**config.mk**
```make
export PLATFORM = asap7
export DESIGN_NAME = pow_builder_flat
export DESIGN_NICKNAME = d
export VERILOG_FILES = /design/src/rtl/pow_builder_if.sv /design/src/rtl/pow_builder.sv /design/src/flat_wrapper.sv
export SDC_FILE = /design/constraint.sdc
export NUM_CORES = 1
export LEC_CHECK = 0
export BUFFER_PORTS_ARGS = -buffer_cell BUFx2_ASAP7_75t_R
export CAP_MARGIN = 20
export CORE_UTILIZATION = 55
export CORNER = BC
export CTS_CLUSTER_DIAMETER = 10
export DETAILED_ROUTE_END_ITERATION = 10
export HOLD_SLACK_MARGIN = 15.0
export PLACE_DENSITY = 0.89
export SYNTH_ARGS = -nofsm -noshare
export SYNTH_HDL_FRONTEND = slang
export SYNTH_SLANG_ARGS = --single-unit
```
**constraint.sdc**
```tcl
# times in ps, capacitances in fF
create_clock -name clk -period 408 [get_ports clk]
set_input_delay 81.6 -clock clk [delete_from_list [all_inputs] [get_ports clk]]
set_output_delay 81.6 -clock clk [all_outputs]
set_load 1 [all_outputs]
```
**src/rtl/pow_builder_if.sv**
```systemverilog
// Handshake bundle for pow_builder: index beat stream in, rebuilt word out.
interface pow_builder_if #(parameter int WIDTH = 8);
    localparam int IDX_W = $clog2(WIDTH);

    logic             in_valid;
    logic             in_ready;
    logic [IDX_W-1:0] in_idx;
    logic             in_last;
    logic             out_valid;
    logic             out_ready;
    logic [WIDTH-1:0] out_mask;
    logic [IDX_W:0]   out_cnt;
    logic [IDX_W-1:0] out_top;
    logic             out_dup;

    modport master (
        output in_valid, in_idx, in_last, out_ready,
        input  in_ready, out_valid, out_mask, out_cnt, out_top, out_dup
    );
    modport slave (
        input  in_valid, in_idx, in_last, out_ready,
        output in_ready, out_valid, out_mask, out_cnt, out_top, out_dup
    );
endinterface

```
**src/rtl/pow_builder.sv**
```systemverilog
// Rebuilds a WIDTH-bit word from a burst of bit indices and presents it with popcount/top index.
// Optional duplicate-index detection is built when POW_BUILDER_DUP_CHK_EN is defined.
module pow_builder #(
    parameter int WIDTH = 8
) (
    input  logic           clk,
    input  logic           rst_n,
    pow_builder_if.slave   bus
);
    localparam int IDX_W = $clog2(WIDTH);

    typedef enum logic [1:0] {IDLE, ACCUM, EMIT} state_e;

    state_e           state_q, state_d;
    logic [WIDTH-1:0] acc_q, acc_d;
    logic [WIDTH-1:0] mask_q, mask_d;
    logic [IDX_W:0]   cnt_q, cnt_d;
    logic [IDX_W-1:0] top_q, top_d;

    logic [WIDTH-1:0] onehot;
    logic [WIDTH-1:0] mask_nxt;
    logic [IDX_W:0]   cnt_c;
    logic [IDX_W-1:0] top_c;
    logic             accept;

    // Indices at or above WIDTH match no position and therefore set nothing.
    always_comb begin
        onehot = '0;
        for (int i = 0; i < WIDTH; i++)
            onehot[i] = (bus.in_idx == IDX_W'(i));
    end

    assign mask_nxt = acc_q | onehot;

    always_comb begin
        cnt_c = '0;
        top_c = '0;
        for (int i = 0; i < WIDTH; i++) begin
            cnt_c = cnt_c + {{IDX_W{1'b0}}, mask_nxt[i]};
            if (mask_nxt[i]) top_c = IDX_W'(i);
        end
    end

    assign accept = bus.in_valid && (state_q != EMIT);

`ifdef POW_BUILDER_DUP_CHK_EN
    logic dacc_q, dacc_d;
    logic dup_q, dup_d;
    logic hit;

    assign hit = |(acc_q & onehot);
`endif

    always_comb begin
        state_d = state_q;
        acc_d   = acc_q;
        mask_d  = mask_q;
        cnt_d   = cnt_q;
        top_d   = top_q;
`ifdef POW_BUILDER_DUP_CHK_EN
        dacc_d  = dacc_q;
        dup_d   = dup_q;
`endif
        case (state_q)
            IDLE, ACCUM: begin
                if (accept) begin
                    if (bus.in_last) begin
                        // Close the word; accumulators restart clean for the next burst.
                        state_d = EMIT;
                        mask_d  = mask_nxt;
                        cnt_d   = cnt_c;
                        top_d   = top_c;
                        acc_d   = '0;
`ifdef POW_BUILDER_DUP_CHK_EN
                        dup_d   = dacc_q | hit;
                        dacc_d  = 1'b0;
`endif
                    end else begin
                        state_d = ACCUM;
                        acc_d   = mask_nxt;
`ifdef POW_BUILDER_DUP_CHK_EN
                        dacc_d  = dacc_q | hit;
`endif
                    end
                end
            end
            EMIT: begin
                if (bus.out_ready) begin
                    state_d = IDLE;
                    mask_d  = '0;
                    cnt_d   = '0;
                    top_d   = '0;
`ifdef POW_BUILDER_DUP_CHK_EN
                    dup_d   = 1'b0;
`endif
                end
            end
            default: state_d = IDLE;
        endcase
    end

    always_ff @(posedge clk or negedge rst_n) begin
        if (!rst_n) begin
            state_q <= IDLE;
            acc_q   <= '0;
            mask_q  <= '0;
            cnt_q   <= '0;
            top_q   <= '0;
        end else begin
            state_q <= state_d;
            acc_q   <= acc_d;
            mask_q  <= mask_d;
            cnt_q   <= cnt_d;
            top_q   <= top_d;
        end
    end

`ifdef POW_BUILDER_DUP_CHK_EN
    always_ff @(posedge clk or negedge rst_n) begin
        if (!rst_n) begin
            dacc_q <= 1'b0;
            dup_q  <= 1'b0;
        end else begin
            dacc_q <= dacc_d;
            dup_q  <= dup_d;
        end
    end

    assign bus.out_dup = dup_q;
`else
    assign bus.out_dup = 1'b0;
`endif

    assign bus.in_ready  = (state_q != EMIT);
    assign bus.out_valid = (state_q == EMIT);
    assign bus.out_mask  = mask_q;
    assign bus.out_cnt   = cnt_q;
    assign bus.out_top   = top_q;
endmodule

```
**src/flat_wrapper.sv**
```systemverilog
// flat-port wrapper written by rule: the top's interface ports become plain ports
module pow_builder_flat 
#(
    parameter int WIDTH = 8
)
  (clk, rst_n, bus_in_valid, bus_in_idx, bus_in_last, bus_out_ready, bus_in_ready, bus_out_valid, bus_out_mask, bus_out_cnt, bus_out_top, bus_out_dup);
  pow_builder_if #(.WIDTH(WIDTH)) bus_i ();
  input  logic clk;
  input  logic rst_n;
  input wire logic [$bits(bus_i.in_valid)-1:0] bus_in_valid;
  input wire logic [$bits(bus_i.in_idx)-1:0] bus_in_idx;
  input wire logic [$bits(bus_i.in_last)-1:0] bus_in_last;
  input wire logic [$bits(bus_i.out_ready)-1:0] bus_out_ready;
  output wire logic [$bits(bus_i.in_ready)-1:0] bus_in_ready;
  output wire logic [$bits(bus_i.out_valid)-1:0] bus_out_valid;
  output wire logic [$bits(bus_i.out_mask)-1:0] bus_out_mask;
  output wire logic [$bits(bus_i.out_cnt)-1:0] bus_out_cnt;
  output wire logic [$bits(bus_i.out_top)-1:0] bus_out_top;
  output wire logic [$bits(bus_i.out_dup)-1:0] bus_out_dup;
  assign bus_i.in_valid = bus_in_valid;
  assign bus_i.in_idx = bus_in_idx;
  assign bus_i.in_last = bus_in_last;
  assign bus_i.out_ready = bus_out_ready;
  assign bus_in_ready = bus_i.in_ready;
  assign bus_out_valid = bus_i.out_valid;
  assign bus_out_mask = bus_i.out_mask;
  assign bus_out_cnt = bus_i.out_cnt;
  assign bus_out_top = bus_i.out_top;
  assign bus_out_dup = bus_i.out_dup;
  pow_builder #(.WIDTH(WIDTH)) u_core (.clk(clk), .rst_n(rst_n), .bus(bus_i));
endmodule
```
==> out/metrics.cfg, run 1 <==
[outcome]
outcome = finished clean

[synth]
synth_flop_cell = DFFASRHQNx1
yosysWarnings = 1
ys_ff_latch = 25
avgSynthCellArea_um2 = 0.1413
syn_area_um2 = 21.48
syn-instance-count = 152
yosysSeqAreaShare_pct = 44.13
async_flop_share_pct = 100.0
synth.distinct_cells = 31

[floorplan]
ios = 26
die_width_um = 8.248
core_um2 = 36.89
initial_core_util_pct = 58.22
dieHeight_um = 8.248
rows = 22
dieArea_um2 = 68.03

[cts]
ctsHoldBuffers = 0
root_buffer = BUFx2
clkSlewWorstSetupHoldPaths_ps = 31
cts_max_path_buffers = 2
insertion_delay_ps = 38
post_cts_resized = 0
cts_sinks = 25
tritoncts = done
htree_levels = 1
cts_setup_buffers = 0
cts_buffers = 3

[critical_path]
slowest_delay_ps = 62
r2r-end = u_core.bus.out_cnt[1]$_DFFE_PN0P_
critPathLaunch = bus_in_idx[1]
path_cells = BUFx2, OR2x6, OAI21x1, XNOR2x2, FAx1, FAx1, INVx1, FAx1, BUFx3, XNOR2x2, XNOR2x2, AO22x1
cp_max_fo = 5
r2r_cells = 11
critPathLaunchType = primary input
slowest_stage = FAx1
ff2ff_setup_slack_ps = 57
cp.arrival_ps = 391
cp_top_family = adder cells
critPathKind = in -> reg
cp_num_buf_inv = 3
end_kind = register
required_ps = 432
reg2reg_from = u_core.acc_q[1]$_DFFE_PN0P_

[routing]
ant_nets = 0
postRouteWirelength_um = 406
drc_errors = 0
drtIter0Drc = 21
drt_pre_antenna_iters = 3
via_per_inst = 6.313
avgRoutedWirePerCell_um = 1.671
via_count = 1534

[finish]
final_nets = 211
layout-drive-gt1-share_pct = 27.14
syn2layout_area_growth_pct = 19.28
multi_input_area_um2 = 9.667
layoutNonFillerInstCount = 243
antennaDiodeCount = 0
final_cell_mix = INVx1 (33), BUFx2 (27), DFFASRHQNx1 (25), TIEHIx1 (25), AO21x1 (12)
fillCellCount = 166
seq_area_um2 = 9.477
final_common_cell = INVx1
finalInstanceArea_um2 = 25.62

[min_path]
whs_path_depth = 1
hp-class = reg -> reg
min_from = u_core.bus.out_cnt[0]$_DFFE_PN0P_
min_to = u_core.bus.out_cnt[0]$_DFFE_PN0P_

[sta]
max_freq_mhz = 2726
final.min_clock_period_ps = 366.8
skew_ps = 3.439
hold_viol_final = 0
finalCritPeriodShare_pct = 89.91
finalMaxSlewViolations = 0
setup_violations = 0
setup_tns_ps = 0
setup_ws_ps = 41.19
hold_ws_ps = 39.67
tightestPinTransition_ps = 86.52
slew_headroom_pct = 72.96
rsz0062_at_grt = no

[pwr]
p_per_area_nw_per_um2 = 8997
p_leak_nw = 11.64
ir_worst_vdd_mv = 2.664

[global_route]
grt_first_pass_wirelength_um = 669
grt_pass1_vias = 1413
grt.total_usage_pct = 7.813
overflow = 0
grt_start_max_net_pins = 26

[placed_design]
gp_congestion = 0.5348
post_dp_cell_area_um2 = 25.17
io_buffers = 24
dp.cells = 239
place_ws_ps = 4.604
dp_hpwl_um = 320.2

[job]
max_cap_violations = 0

## synth_stat cells (4+ instances only)
master        n  area [µm²]
AND3x1       11      0.9623
AO22x1       10       1.312
XNOR2x2       4      0.6415
OR2x2         4      0.3499
INVx1        33       1.443
NAND2x1       5      0.4374
BUFx2         7      0.5103
AO21x1       12       1.050
NOR2x1        4      0.3499
DFFASRHQNx1  25       9.477
## metrics by stage
step	util (%)	power, mW
global route	69.45	0.2377
floorplan	-	0.1552
CTS	69.45	0.2308
detailed placement	68.22	0.1771
finish	69.45	0.2305
global placement	68.22	0.1748
## worst max path at each step
| stage | to | slack, ps | cells past startpoint |
|---|---|---|---|
| 2_1_floorplan | u_core.bus.out_cnt[2]$_DFFE_PN0P_ | 16 | 13 |
| 3_3_place_gp | u_core.bus.out_cnt[1]$_DFFE_PN0P_ | 16 | 12 |
| 3_5_place_dp | u_core.bus.out_cnt[1]$_DFFE_PN0P_ | 5 | 12 |
| 4_1_cts | u_core.bus.out_cnt[1]$_DFFE_PN0P_ | 40 | 12 |
| 5_1_grt | u_core.bus.out_cnt[1]$_DFFE_PN0P_ | 30 | 12 |
| 6_report | u_core.bus.out_cnt[1]$_DFFE_PN0P_ | 41 | 12 |
## layer usage
metal / share of wire (%) / vias up / routed length [µm] / global-route usage (%)
M1: - / 561 / - / -
M2: 34 / 832 / 137 / 17.35
M3: 51 / 122 / 208 / 16.53
M4: 11 / 19 / 43 / 1.720
M5: 3.7 / 0 / 15 / 2.384
M6: 0 / 0 / 0 / 0
M7: 0 / - / 0 / 0
## worst reg2reg max path: stages, from the launching register on
cell         delay [ps]
DFFASRHQNx1          50
INVx1                14
AO31x2               24
XNOR2x2              28
FAx1                 48
FAx1                 62
INVx1                15
FAx1                 21
BUFx3                23
XNOR2x2              22
XNOR2x2              20
AO22x1               15
## sequential cells by signal, indices dropped and copies added, names as in the netlist
signal               count
u_core.state_q           2
u_core.acc_q             8
u_core.bus.out_cnt       4
u_core.bus.out_top       3
u_core.bus.out_mask      8
## cell type report
class | count | area share, %
Inverter | 34 | 5.862
Sequential cell | 25 | 36.99
Timing Repair Buffer | 28 | 8.196
Clock buffer | 4 | 1.764
Multi-Input combinational cell | 82 | 37.73
Tap cell | 44 | 5.009
Tie cell | 26 | 4.439
## logic make-up after synthesis
| group | synth area share, % |
|---|---|
| buffers and inverters | 10.45 |
| adders and majority gates | 2.851 |
| xor gates and xnor gates | 2.987 |
| AOI/OAI and AO/OA | 24.64 |
| other | 0.4073 |
| and+or+nand+nor | 14.53 |
| DFF | 44.13 |
## power by group
part | internal, mW | switching (mW)
clock network | 0.0268 | 0.0285
registers | 0.0798 | 0.00804
logic | 0.0425 | 0.0449
total | 0.149 | 0.0814
Power figures use the tool's default switching activity.
==> run 2, diff against run 1 <==
Settings changed: CORE_UTILIZATION 55 to 57, PLACE_DENSITY 0.89 to 0.91.
==> run 2 against run 1 <==
Non-clock buffer count unchanged. Total power decreased by 6.9%. Sequential power about the same. Wire length decreased by 1.5%. Global-route usage about the same. Clock skew decreased by 0.16 ps. Highest routed layer unchanged. Final cell count unchanged. Sequential share of layout area increased by 0.23 points. Critical path type unchanged. Largest power group unchanged. Utilization increased by 0.79 points. Clock power decreased by 27%. Final area decreased by 0.63%.
==> out/metrics.cfg, run 2 (synthesis gave the netlist of run 1 again) <==
[sta]
hold_viol_final = 0  ; unchanged
max_freq_mhz = 2707  ; -0.71%
finalCritPeriodShare_pct = 90.55  ; +0.64 points
finalMaxSlewViolations = 0  ; unchanged
skew_ps = 3.284  ; -0.1553 ps
setup_violations = 0  ; unchanged
rsz0062_at_grt = no
tightestPinTransition_ps = 78.50  ; -8.011 ps
slew_headroom_pct = 75.47  ; +2.5 points
final.min_clock_period_ps = 369.4  ; +2.620 ps
setup_tns_ps = 0  ; unchanged

[routing]
via_count = 1519  ; -0.98%
drc_errors = 0  ; unchanged
wl_m4_um = 40  ; -7.0%
wl_m2_um = 140  ; +2.2%
drt_pre_antenna_iters = 2  ; -1
maxUsedRoutingLayer = M5
route.m3.wl_um = 210  ; +0.96%
postRouteWirelength_um = 400  ; -1.5%
drtIter0Drc = 26  ; +24%
ant_nets = 0  ; unchanged
via_per_inst = 6.251  ; -0.98%
avgRoutedWirePerCell_um = 1.646  ; -1.5%

[pwr]
clock_power_share_pct = 18.7  ; -5.3 points
power.share.switching_pct = 36.88  ; +1.6 points
p_comb_share_pct = 40.5  ; +2.6 points
ir_worst_vdd_mv = 2.353  ; -12%
power.switching_mw = 0.07915  ; -2.8%
seq_power_share_pct = 40.8  ; +2.7 points
p_per_area_nw_per_um2 = 8430  ; -6.3%
internal_power_mw = 0.1355  ; -9.1%
p_leak_nw = 11.45  ; -1.6%

[global_route]
grt_pass1_vias = 1462  ; +3.5%
grt_first_pass_wirelength_um = 672  ; +0.45%
grt_start_max_net_pins = 26  ; unchanged
overflow = 0  ; unchanged
grt.total_usage_pct = 7.811  ; about the same

[cts]
cts_max_path_buffers = 2  ; unchanged
tritoncts = done
post_cts_resized = 0  ; unchanged
htree_levels = 1  ; unchanged
clkSlewWorstSetupHoldPaths_ps = 30  ; about the same
cts_sinks = 25  ; unchanged
root_buffer = BUFx2
insertion_delay_ps = 36  ; about the same
cts_buffers = 3  ; unchanged
cts_setup_buffers = 0  ; unchanged
ctsHoldBuffers = 0  ; unchanged

[critical_path]
cp_top_family = adder cells
end_kind = register
cp.arrival_ps = 393  ; +2 ps
cp_max_fo = 5  ; unchanged
required_ps = 432  ; about the same
slowest_delay_ps = 62  ; about the same
path_cells = BUFx2, BUFx3, AO31x2, XNOR2x2, FAx1, FAx1, INVx1, FAx1, BUFx3, XNOR2x2, XNOR2x2, AO22x1
critPathKind = in -> reg
critPathLaunchType = primary input
cp_num_buf_inv = 4  ; +1
slowest_stage = FAx1

[finish]
final_nets = 211  ; unchanged
utilization_pct = 70.23  ; +0.79 points
antennaDiodeCount = 0  ; unchanged
finalInstanceArea_um2 = 25.46  ; -0.63%
syn2layout_area_growth_pct = 18.54
final_common_cell = INVx1
layout-drive-gt1-share_pct = 27.14  ; unchanged
final_cell_mix = INVx1 (33), BUFx2 (28), DFFASRHQNx1 (25), TIEHIx1 (25), AO21x1 (12)

[floorplan]
ios = 26  ; unchanged
core_um2 = 36.25  ; -1.7%
die_width_um = 8.138  ; -1.3%
rows = 22  ; unchanged
initial_core_util_pct = 59.25  ; +1.0 points
dieArea_um2 = 66.23  ; -2.6%
dieHeight_um = 8.138  ; -1.3%

[placed_design]
io_buffers = 24  ; unchanged
gp_congestion = 0.5104  ; -4.6%
dp_hpwl_um = 311  ; -2.9%
post_dp_cell_area_um2 = 25.17  ; unchanged

[job]
max_cap_violations = 0  ; unchanged

[outcome]
outcome = finished clean

[min_path]
hp-class = reg -> reg

run 2: changes by cell type in the layout (fill, tap and decap cells not counted):
cell / previous run / this run
BUFx2: 27 / 28
BUFx12: 1 / 0
run 2: metrics by stage:
stage	setup WS, ps	total power, mW	instances	hold WS [ps]
floorplan	15.98	0.1552	176	37.36
global placement	14.37	0.1746	239	38.90
detailed placement	0.1965	0.1767	239	39.14
CTS	38.55	0.2157	243	39.23
global route	27.40	0.2221	243	40.11
finish	38.57	0.2146	243	39.11
run 2: final timing paths:
kind	slack, ps	endpoint	cells after the start	start
min in group asynchronous	51	u_core.bus.out_cnt[1]$_DFFE_PN0P_	1	rst_n
hold reg to reg	39	u_core.bus.out_cnt[0]$_DFFE_PN0P_	1	u_core.bus.out_cnt[0]$_DFFE_PN0P_
max in group asynchronous	338	u_core.bus.out_mask[4]$_DFFE_PN0P_	1	rst_n
hold / removal	39	u_core.bus.out_cnt[0]$_DFFE_PN0P_	1	u_core.bus.out_cnt[0]$_DFFE_PN0P_
setup / recovery	39	u_core.bus.out_cnt[1]$_DFFE_PN0P_	12	bus_in_idx[0]
setup reg to reg	55	u_core.bus.out_cnt[1]$_DFFE_PN0P_	11	u_core.acc_q[1]$_DFFE_PN0P_
run 2: metal layers:
layer | vias up | GRT usage, %
M1 | 561 | -
M2 | 838 | 17.00
M3 | 108 | 16.93
M4 | 12 | 2.229
M5 | 0 | 1.819
M6 | 0 | 0
M7 | - | 0
run 2: power groups by stage:
stage | clock (mW) | sequential, mW | combinational [mW]
floorplan | 0 | 0.0878 | 0.0674
global placement | 0 | 0.0894 | 0.0852
detailed placement | 0 | 0.0897 | 0.0869
CTS | 0.0408 | 0.0877 | 0.0872
global route | 0.0426 | 0.0885 | 0.0911
finish | 0.0401 | 0.0876 | 0.0869
run 2: cell type report:
class	instances	area, µm²
Clock buffer	4	0.2916
Timing Repair Buffer	28	2.100
Inverter	34	1.502
Tap cell	44	1.283
Sequential cell	25	9.477
Fill cell	185	10.79
Tie cell	26	1.137
Multi-Input combinational cell	82	9.667
